File: config.mk
export PLATFORM = ihp-sg13g2
export DESIGN_NAME = prio_req_encoder
export DESIGN_NICKNAME = d
export VERILOG_FILES = /design/src/rtl/prio_req_encoder.sv
export SDC_FILE = /design/constraint.sdc
export NUM_CORES = 1
export LEC_CHECK = 0
export ABC_AREA = 1
export BUFFER_PORTS_ARGS = -buffer_cell sg13g2_buf_2
export CORE_MARGIN = 20
export CORE_UTILIZATION = 29
export CTS_CLUSTER_SIZE = 7
export DETAILED_ROUTE_END_ITERATION = 16
export MAX_ROUTING_LAYER = Metal4
export SLEW_MARGIN = 20
export SYNTH_ARGS = -nofsm -noshare
export SYNTH_HDL_FRONTEND = slang
export SYNTH_SLANG_ARGS = --single-unit
File: constraint.sdc
create_clock -name clk -period 1.2 [get_ports clk]
set_input_delay 0.06 -clock clk [delete_from_list [all_inputs] [get_ports clk]]
set_output_delay 0.06 -clock clk [all_outputs]
set_load 0.005 [all_outputs]
File: src/rtl/prio_req_encoder.sv
// Registered 8-to-3 request encoder: sticky pending register drained one binary code at a time
// through a valid/ready output slot, with fixed-priority or round-robin selection.
module prio_req_encoder #(
    parameter bit MODE_RR = 1'b0
) (
    input  logic       clk,
    input  logic       rst,
    input  logic       req_load,
    input  logic [7:0] req_in,
    input  logic       out_ready,
    output logic       out_valid,
    output logic [2:0] out_code,
    output logic [7:0] pending,
    output logic       drop
);

    logic [7:0] pending_q, pending_d;
    logic       out_valid_q, out_valid_d;
    logic [2:0] out_code_q, out_code_d;
    logic [2:0] last_q, last_d;
    logic       drop_q, drop_d;

    logic [2:0] sel_fix;
    logic [2:0] sel_rr;
    logic [2:0] rr_idx;
    logic       rr_found;
    logic [2:0] sel;
    logic       slot_free;
    logic       take;
    logic [7:0] clear_mask;
    logic [7:0] load_mask;

    // Lowest set bit wins: scan downward so the last hit is the lowest index.
    always_comb begin
        sel_fix = 3'd0;
        for (int i = 7; i >= 0; i--) begin
            if (pending_q[i]) begin
                sel_fix = 3'(i);
            end
        end
    end

    // Scan last+1 .. last+8 with 3-bit wrap; k = 8 revisits last itself.
    always_comb begin
        sel_rr   = 3'd0;
        rr_idx   = 3'd0;
        rr_found = 1'b0;
        for (int k = 1; k <= 8; k++) begin
            rr_idx = last_q + 3'(k);
            if (!rr_found && pending_q[rr_idx]) begin
                sel_rr   = rr_idx;
                rr_found = 1'b1;
            end
        end
    end

    always_comb begin
        sel        = MODE_RR ? sel_rr : sel_fix;
        slot_free  = !out_valid_q || out_ready;
        take       = slot_free && (pending_q != 8'h00);
        clear_mask = take ? (8'h01 << sel) : 8'h00;
        load_mask  = req_load ? req_in : 8'h00;
    end

    always_comb begin
        pending_d   = (pending_q & ~clear_mask) | load_mask;
        out_valid_d = out_valid_q;
        out_code_d  = out_code_q;
        last_d      = last_q;
        // A bit being selected this edge is not lost when re-requested.
        drop_d      = |(load_mask & pending_q & ~clear_mask);
        if (slot_free) begin
            out_valid_d = take;
            if (take) begin
                out_code_d = sel;
                last_d     = sel;
            end
        end
    end

    always_ff @(posedge clk or posedge rst) begin
        if (rst) begin
            pending_q   <= 8'h00;
            out_valid_q <= 1'b0;
            out_code_q  <= 3'd0;
            last_q      <= 3'd7;
            drop_q      <= 1'b0;
        end else begin
            pending_q   <= pending_d;
            out_valid_q <= out_valid_d;
            out_code_q  <= out_code_d;
            last_q      <= last_d;
            drop_q      <= drop_d;
        end
    end

    assign out_valid = out_valid_q;
    assign out_code  = out_code_q;
    assign pending   = pending_q;
    assign drop      = drop_q;

endmodule

== After elaboration in Yosys (flattened, before gate mapping) ==
Cells that the tools add are included.
Word-level totals
  register bits after elaboration: 13
  input bits: 12
  word-level logic and storage cells: 26
Cells by class
  bitwise gates (word level): 5
  multiplexer cells: 10
  shifts and indexed selects: 1
  reduce and logical (&&, ||, !) cells: 6
Operator list (count)
  8-bit bitwise AND: 3
  3-bit 2-to-1 mux: 8
  8-bit 2-to-1 mux: 2
  8-bit NOT: 1
  8-bit bitwise OR: 1
  8-bit nonzero test: 1
  8-bit OR reduction: 1
  1-bit by 3-bit left shift with 8-bit output (first input constant): 1
  2-bit AND reduction: 1
  1-bit logical AND: 1
  1-bit logical NOT: 1
  1-bit logical OR: 1

== Longest topological paths before layout ==
Gate-level depths: netlist (run 1).
  word-level depth: 13
  depth in mapped cells: 11

== Worst setup path before layout (run 1) ==
No wires, ideal clock.
  kind: register to register
  start point: reg pending_q[2], in the netlist pending[2]
  end point: reg drop_q, in the netlist drop
  setup time: 126 ps
  path slack: 306 ps
  data arrival time: 768 ps
  stages on the path, launching flop included: 9
  data required time: 1074 ps
  path through: dfrbpq_1 nor2_2 nand2_2 inv_2 nand3_1 nor2_2 nand3_1 nand3_1 nand3_1
On the way
  longest elaborated chain between the ends: 8
  elaborated cells on any way between the ends: 11
  classes of those cells: 1 x shift; 4 x mux; 3 x bitwise; 3 x reduce/logical
RTL lines
  start, declared: line 17  | logic [7:0] pending_q, pending_d;
  start signal, assigned: line 89  | pending_q <= pending_d;
  3-bit 2-to-1 mux (3 in a row): line 37  | if (pending_q[i]) begin
  1-bit by 3-bit left shift with 8-bit output: line 61  | clear_mask = take ? (8'h01 << sel) : 8'h00;
  8-bit 2-to-1 mux: line 61
  8-bit NOT: line 71  | drop_d = |(load_mask & pending_q & ~clear_mask);
  8-bit bitwise AND *: line 71
  8-bit OR reduction *: line 71
  named net drop_d: line 21  | logic drop_q, drop_d;
  end signal, assigned: line 93  | drop_q <= drop_d;
  end, declared: line 21
Mark *: on every way through the listed nets, which the timed path passes. The rest lies on a longest branch.
A chain may end at the register's enable or synchronous reset.

== Worst setup path in the final report (run 1) ==
  start point: reg pending_q[2], in the netlist pending[2]
  end point: reg pending_q[5], in the netlist pending[5]
On the way
  longest elaborated chain between the ends: 8
  elaborated cells on any way between the ends: 10
  classes of those cells: 1 x shift; 4 x mux; 3 x bitwise; 2 x reduce/logical
RTL lines
  3-bit 2-to-1 mux (3 in a row): line 37
  1-bit by 3-bit left shift with 8-bit output: line 61
  8-bit 2-to-1 mux *: line 61
  8-bit NOT *: line 66  | pending_d = (pending_q & ~clear_mask) | load_mask;
  8-bit bitwise AND *: line 66
  8-bit bitwise OR *: line 66
  named net pending_d[5]: line 17
Marks and branches as above.

==> results of run 1 <==
[flip-flops by register name (all words and copies together) (netlist names)]
| register | flops |
|---|---|
| out_valid | 1 |
| drop | 1 |
| pending | 8 |
| out_code | 3 |
[power by group]
group	internal, uW	switching, uW	total (uW)
logic	58.2	68.6	127
registers	592	19.2	611
clock network	52.7	85.2	138
[layer usage]
metal	global-route usage, %	vias to the layer above	part of all wire [%]
Metal1	-	364	-
Metal2	8.28	275	51
Metal3	5.82	8	47
Metal4	0	0	1.5
Metal5	-	-	0
[critical path, cell delays in order (launching register included)]
cell and delay [ns]:
dfrbpq_1 0.24, nor2_2 0.10, nand2_2 0.08, inv_2 0.05
nand3_1 0.11, nor2_2 0.08, nand3_1 0.13, a21o_1 0.14
[logic make-up (layout without fill, tap and decap cells)]
logic type,after synthesis,in the layout,share of synthesized area [%]
AO/OA/AOI/OAI,15,15,11.6
buffers and inverters,17,46,7.67
flip-flops,13,13,48.1
multiplexers,1,1,1.37
AND/OR/NAND/NOR,47,47,31.2
[metrics by stage]
stage | std cells | instance area (um^2) | total power [uW]
final | 122 | 1580 | 876
after global routing | 122 | 1580 | 922
after CTS | 122 | 1580 | 886
after global placement | 118 | 1550 | 747
after floorplan | 93 | 1320 | 690
after detailed placement | 118 | 1550 | 751
[final cells by class]
cell class | count | area [um^2] | area share, %
Inverter | 16 | 94.3 | 5.96
Clock inverter | 1 | 5.44 | 0.344
Clock buffer | 3 | 27.2 | 1.72
Sequential cell | 13 | 637 | 40.3
Multi-Input combinational cell | 63 | 586 | 37.0
Timing Repair Buffer | 26 | 232 | 14.7
[worst max path at each step]
| stage | from | cells after the start | slack (ns) | to |
|---|---|---|---|---|
| final | pending[2]$_DFF_PP0_ | 7 | 0.16 | pending[5]$_DFF_PP0_ |
| after global routing | pending[2]$_DFF_PP0_ | 8 | 0.06 | drop$_DFF_PP0_ |
| after CTS | pending[2]$_DFF_PP0_ | 8 | 0.16 | drop$_DFF_PP0_ |
| after detailed placement | pending[2]$_DFF_PP0_ | 8 | 0.19 | drop$_DFF_PP0_ |
| after global placement | pending[2]$_DFF_PP0_ | 8 | 0.20 | drop$_DFF_PP0_ |
| after floorplan | pending[2]$_DFF_PP0_ | 8 | 0.31 | drop$_DFF_PP0_ |
[cell usage after synthesis, drive strengths merged]
master and number:
a21o 5, a21oi 4, buf 1, dfrbpq 13, inv 16, mux2 1
nand2 23, nand2b 2, nand3 9, nand4 1, nor2 9, nor2b 1
nor3 2, o21ai 6
==> results.yml, run 1 <==
synth:
  yosys-top-cells-area: "dfrbpq_1 (48%), nand2_1 (11%), nand3_1 (6.2%), inv_1 (5.8%), a21o_1 (4.8%)"
  yosys_warnings: 1
  synth_top_area_share_pct: 48.1
  netlist-cell-type-count: 18
  ys_ff_latch: 13
  synth_seq_area_share_pct: 48.1
  syn_area_um2: 1320
  synth_nets: 105
  netlist_instances: 93
  synth_area_per_cell_um2: 14.2
  synth_top_area_cell: "dfrbpq_1"
global_route:
  grt_usage_pct: 4.81
  grt_pass1_wl_mm: 4.25
  grt.overflow.total: 0
  antenna_found_initial: 0
  grt_max_degree: 8
  grt_pass1_vias: 698
layout:
  area_delta_synth_final_pct: 19.5
  final_cell_mix: "buf_2 (27), nand2_1 (20), inv_1 (15), dfrbpq_1 (13), nand3_1 (9)"
  final_common_cell: "buf_2"
  nets: 135
  nFillCells: 302
  drive_above_1_share_pct: 32.0
  diodes: 0
  final_core_util_pct: 36.6
clock_network:
  clockRootBuffer: "buf_2"
  cts_max_level: 1
  post_cts_resized: 0
  cts_setup_buffers: 0
  cts_tree: "built"
  cts_buffers: 3
  clockBufferDepth: 2
  clock-sinks: 13
  cts_hold_buf: 0
  path_clk_slew_ns: 0.07
  clk_latency_ns: 0.17
floorplan:
  ios: 25
  core_area_um2: 4320
  die_area_um2: 11600
  n_tap_cell: 0
  die_height_um: 108
  fp.dieW_um: 108
  rows: 17
  start_util_pct: 30.7
job:
  cap_violations: 0
power_and_ir_drop:
  ir_drop_mv: 4.64
  p_per_area_nw_per_um2: 554
  leakage_uw: 0.175
sta:
  period_share_pct: 86.4
  drv_fanout: 0
  hold_violations: 0
  setup_viol: 0
  maxSlewHeadroom_pct: 91.4
  timing.fmax_mhz: 965
  final_max_slew_viol_count: 0
  worst_slack_ns: 0.163
  rsz0062_at_grt: "no"
  fin_setup_tns_ns: 0
  fin_skew_ns: 0.00383
  worst_hold_slack_ns: 0.0540
  min_period_ns: 1.04
  worst_slew_pin_slew_ns: 0.216
min_path:
  hold_path_end: "pending[0]$_DFF_PP0_"
  holdPathStages: 3
  holdCritPathClass: "in -> reg"
  hp-start: "req_in[0]"
route:
  drc: 0
  drt-initial-drc-count: 31
  viasPerCell: 5.30
  routed_wl_mm: 2.60
  metal3WireLength_mm: 1.23
  antenna_left: 0
  avgRoutedWirePerCell_um: 21.3
  route.metal4.wl_um: 39
  wl_metal2_mm: 1.33
  dr.pass1.iters: 4
  vias: 647
critical_path:
  rr_worst_depth: 7
  r2r_end: "pending[5]$_DFF_PP0_"
  critPathMaxFanout: 5
  cp.arrival_ns: 1.10
  cp-end-kind: "flip-flop"
  cp_data_required_time_ns: 1.26
  crit_type: "reg -> reg"
  crit_path_start_kind: "flip-flop"
  r2r_slack_ns: 0.16
  r2r_start: "pending[2]$_DFF_PP0_"
placement:
  io_buffers: 24
  pre_cts_slack_ns: 0.191
  dpl.hpwl_mm: 2.22
  place_congestion: 0.619
status:
  outcome: "complete, no violations"
(Power assumes the default switching activity.)
==> inputs of run 2 (changes only) <==
CORE_MARGIN = 17   (was 20)
PLACE_DENSITY_LB_ADDON = 0.3   (was default)
==> run 2 against run 1 <==
  * First-iteration DRC count rose by 23%
  * Die area fell by 11%
  * Total power rose by 0.40%
  * Clock skew fell by 0.0022 ns
  * Worst hold slack improved by 0.0027 ns
  * Utilization did not move
  * Sequential share of layout area did not move
  * Critical path type unchanged
  * Largest cell class unchanged
==> results.yml, run 2 (synthesis gave the netlist of run 1 again) <==
status:
  outcome: "complete, no violations"
clock_network:
  post_cts_resized: 0
  path_clk_slew_ns: 0.08
  clock-sinks: 13
  cts_hold_buf: 0
  cts_max_level: 1
  cts_buffers: 3
  clockRootBuffer: "buf_2"
  clk_latency_ns: 0.17
  cts_setup_buffers: 0
  clockBufferDepth: 2
  cts_tree: "built"
critical_path:
  crit_path_start_kind: "flip-flop"
  cp_data_required_time_ns: 1.26
  cp_cell_sequence: "nor2_2, nand2_2, inv_2, nand3_1, nor2_2, nand3_1, nand3_1, nand3_1"
  cp-end-kind: "flip-flop"
  critical_path.slowest_cell: "dfrbpq_1"
  slowest_delay_ns: 0.23
  crit_type: "reg -> reg"
  crit_family: "simple AND/OR/NAND/NOR gates"
  cp.arrival_ns: 1.10
  rr_worst_depth: 8
  r2r_slack_ns: 0.16
  critPathBufInv: 1
  r2r_start: "pending[2]$_DFF_PP0_"
  critPathMostFrequentCell: "nand3_1"
  r2r_end: "drop$_DFF_PP0_"
  critPathMaxFanout: 5
floorplan:
  die_area_um2: 10300
  rows: 17
  die_height_um: 102
  ios: 25
  n_tap_cell: 0
  core_area_um2: 4320
  fp.dieW_um: 102
  start_util_pct: 30.7
layout:
  multiInputGateArea_um2: 586
  diodes: 0
  final_cell_mix: "buf_2 (27), nand2_1 (20), inv_1 (15), dfrbpq_1 (13), nand3_1 (9)"
  drive_above_1_share_pct: 32.0
  nets: 135
  seq_area_um2: 637
  nFillCells: 298
  area_delta_synth_final_pct: 19.5
  final_area_um2: 1580
  final_common_cell: "buf_2"
  largest_reg_flops: 8
route:
  route.metal4.wl_um: 20
  viasPerCell: 5.11
  vias: 623
  avgRoutedWirePerCell_um: 20.3
  routed_wl_mm: 2.48
  metal3WireLength_mm: 1.07
  drt-initial-drc-count: 38
  drc: 0
  dr.pass1.iters: 4
  wl_metal2_mm: 1.39
  antenna_left: 0
min_path:
  holdPathStages: 3
  hp-start: "req_in[0]"
  holdCritPathClass: "in -> reg"
  hold_path_end: "pending[0]$_DFF_PP0_"
sta:
  hold_violations: 0
  maxSlewHeadroom_pct: 91.1
  timing.fmax_mhz: 966
  rsz0062_at_grt: "no"
  period_share_pct: 86.3
  drv_fanout: 0
  fin_skew_ns: 0.00164
  fin_setup_tns_ns: 0
  setup_viol: 0
  min_period_ns: 1.04
  worst_slew_pin_slew_ns: 0.222
  final_max_slew_viol_count: 0
job:
  cap_violations: 0
global_route:
  grt.overflow.total: 0
  grt_max_degree: 8
  grt_usage_pct: 5.16
  antenna_found_initial: 0
  grt_pass1_wl_mm: 4.12
  grt_pass1_vias: 682
placement:
  dpl.hpwl_mm: 2.06
  place_congestion: 0.583
  placed_area_um2: 1550
  io_buffers: 24
power_and_ir_drop:
  leakage_uw: 0.175
  p_per_area_nw_per_um2: 556
  ir_drop_mv: 3.97
## run 2: cell counts in the layout (fill, tap and decap cells not counted)
No cell type changed its count.
## run 2: worst reg2reg max path: stages, from the launching register on
cell,delay [ns]
dfrbpq_1,0.23
nor2_2,0.10
nand2_2,0.08
inv_2,0.05
nand3_1,0.11
nor2_2,0.08
nand3_1,0.12
nand3_1,0.07
nand3_1,0.08
## run 2: metal layers
layer	vias to the layer above	share of wire (%)	track usage, %
Metal5	-	0	-
Metal4	0	0.81	0
Metal3	4	43	5.95
Metal2	255	56	9.25
Metal1	364	-	-
## run 2: area by class of cell
| type | count | area share (%) |
|---|---|---|
| sequential | 13 | 40.3 |
| clock buffer | 3 | 1.72 |
| clock inverter | 1 | 0.344 |
| inverter | 16 | 5.96 |
| timing repair buffer | 26 | 14.7 |
| multi-input combinational | 63 | 37.0 |
## run 2: how the worst max path moves through the flow
stage               slack [ns]             end                 start  cells after the start
CTS                       0.15  drop$_DFF_PP0_  pending[2]$_DFF_PP0_                      8
global route              0.04  drop$_DFF_PP0_  pending[6]$_DFF_PP0_                     11
global placement          0.20  drop$_DFF_PP0_  pending[2]$_DFF_PP0_                      8
detailed placement        0.18  drop$_DFF_PP0_  pending[2]$_DFF_PP0_                      8
floorplan                 0.31  drop$_DFF_PP0_  pending[2]$_DFF_PP0_                      8
finish                    0.16  drop$_DFF_PP0_  pending[2]$_DFF_PP0_                      8
## run 2: power breakdown
part,switching (uW),internal (uW)
Sequential,17.5,591
Clock,91.4,52.9
Combinational,68.2,58.3
## run 2: per-stage QoR
stage	hold WS (ns)	util [%]	setup slack, ns	std cells	total power, uW
floorplan	0.159	-	0.306	93	690
global placement	0.236	35.9	0.197	118	748
detailed placement	0.244	35.9	0.183	118	749
CTS	0.0430	36.6	0.154	122	886
global route	0.0394	36.6	0.0354	122	926
finish	0.0567	36.6	0.165	122	880
==> inputs of run 3 (changes only) <==
==> constraint.sdc (replaced) <==
create_clock -name clk -period 1.2 [get_ports clk]
set_input_delay 0.06 -clock clk [delete_from_list [all_inputs] [get_ports clk]]
set_output_delay 0.06 -clock clk [all_outputs]
set_load 0.1 [all_outputs]
==> run 3 against run 2 <==
  * First-iteration DRC count is 5.3% lower
  * Count of clock-buffer cells in the layout stayed put
  * Total power is 14% higher
  * Final cell count stayed put
  * Critical path depth stayed put
  * Die area stayed put
  * Non-clock buffer count stayed put
  * Worst hold slack worse by 0.011 ns
  * Design area is 0.34% higher
  * Clock skew is 0.0051 ns higher
  * Sequential power hardly changed
  * Global-route usage is 0.20 points higher
==> results.yml, run 3 (synthesis gave the netlist of run 1 again) <==
power_and_ir_drop:
  leakage_uw: 0.173
  p_per_area_nw_per_um2: 633
  ir_drop_mv: 2.37
route:
  maxUsedRoutingLayer: "Metal4"
  vias: 637
  viasPerCell: 5.22
  drc: 0
  antenna_left: 0
  dr.pass1.iters: 4
  drt-initial-drc-count: 36
  wl_metal2_mm: 1.35
  metal3WireLength_mm: 1.16
  route.metal4.wl_um: 24
  routed_wl_mm: 2.53
  avgRoutedWirePerCell_um: 20.7
clock_network:
  clk_latency_ns: 0.18
  clockBufferDepth: 2
  clock-sinks: 13
  cts_setup_buffers: 0
  post_cts_resized: 0
  cts_buffers: 3
  cts_max_level: 1
  path_clk_slew_ns: 0.08
  cts_hold_buf: 0
  cts_tree: "built"
  clockRootBuffer: "buf_2"
sta:
  setup_viol: 0
  rsz0062_at_grt: "no"
  worst_slew_pin_slew_ns: 0.216
  worst_hold_slack_ns: 0.0458
  worst_slack_ns: 0.196
  fin_skew_ns: 0.00675
  hold_violations: 0
  maxSlewHeadroom_pct: 91.4
  final_max_slew_viol_count: 0
  drv_fanout: 0
  period_share_pct: 83.7
  timing.fmax_mhz: 996
  fin_setup_tns_ns: 0
  min_period_ns: 1.00
critical_path:
  crit_type: "reg -> reg"
  crit_family: "simple AND/OR/NAND/NOR gates"
  crit_path_start_kind: "flip-flop"
  critPathMostFrequentCell: "nand3_1"
  slowest_delay_ns: 0.23
  cp-end-kind: "flip-flop"
  cp.arrival_ns: 1.07
  critPathMaxFanout: 5
  critPathBufInv: 1
  cp_data_required_time_ns: 1.27
  crit_cells: 8
  rr_worst_depth: 8
  cp_cell_sequence: "nor2_2, nand2_2, inv_2, nand3_1, nor2_2, nand3_1, nand3_1, nand3_1"
  critical_path.slowest_cell: "dfrbpq_1"
layout:
  final_core_util_pct: 36.8
  drive_above_1_share_pct: 34.4
  final_cell_mix: "buf_2 (27), nand2_1 (20), inv_1 (15), dfrbpq_1 (10), nand3_1 (9)"
  multiInputGateArea_um2: 586
  area_delta_synth_final_pct: 19.9
  seq_area_um2: 642
  final_common_cell: "buf_2"
  final_area_um2: 1590
  diodes: 0
  nets: 135
  largest_reg_flops: 8
  nFillCells: 307
placement:
  pre_cts_slack_ns: 0.206
  placed_area_um2: 1550
  place_congestion: 0.587
  dpl.hpwl_mm: 2.10
  io_buffers: 24
global_route:
  grt.overflow.total: 0
  antenna_found_initial: 0
  grt_max_degree: 9
  grt_pass1_vias: 688
  grt_pass1_wl_mm: 4.29
  grt_usage_pct: 5.36
floorplan:
  ios: 25
  core_area_um2: 4320
  die_area_um2: 10300
  n_tap_cell: 0
  start_util_pct: 30.7
  fp.dieW_um: 102
  rows: 17
  die_height_um: 102
status:
  outcome: "complete, no violations"
job:
  cap_violations: 0
min_path:
  holdCritPathClass: "in -> reg"
  holdPathStages: 3
[run 3: cell types whose count changed in the layout (fill, tap and decap cells not counted)]
cell,delta
dfrbpq_2,+3
dfrbpq_1,-3
[run 3: worst paths after layout]
check / startpoint / endpoint / slack [ns]
worst max-delay path: pending[2]$_DFF_PP0_ / drop$_DFF_PP0_ / 0.20
worst min-delay path: req_in[0] / pending[0]$_DFF_PP0_ / 0.05
worst max register to register: pending[2]$_DFF_PP0_ / drop$_DFF_PP0_ / 0.20
worst min register to register: out_code[0]$_DFFE_PP0P_ / out_code[0]$_DFFE_PP0P_ / 0.31
max in group asynchronous: rst / pending[4]$_DFF_PP0_ / 0.70
min in group asynchronous: rst / drop$_DFF_PP0_ / 0.26
[run 3: worst register-to-register path, stage delays in order, from the launching register on]
cell,delay [ns]
dfrbpq_1,0.23
nor2_2,0.10
nand2_2,0.08
inv_2,0.05
nand3_1,0.11
nor2_2,0.08
nand3_1,0.12
nand3_1,0.06
nand3_1,0.07
[run 3: area by class of cell]
type,count,area share [%]
sequential,13,40.5
multi-input combinational,63,36.9
timing repair buffer,26,14.6
inverter,16,5.94
clock buffer,3,1.71
clock inverter,1,0.343
[run 3: through the flow]
stage / cells / power [uW]
floorplan: 93 / 815
global placement: 118 / 872
detailed placement: 118 / 874
CTS: 122 / 1020
global route: 122 / 1060
finish: 122 / 1010
[run 3: power breakdown]
part,switching (uW),internal [uW]
Combinational,191,59.8
Clock,91.3,52.9
Sequential,18.0,592
[run 3: layer usage]
metal | global-route usage, % | vias up
Metal5 | - | -
Metal4 | 0 | 0
Metal3 | 6.50 | 4
Metal2 | 9.15 | 268
Metal1 | - | 365
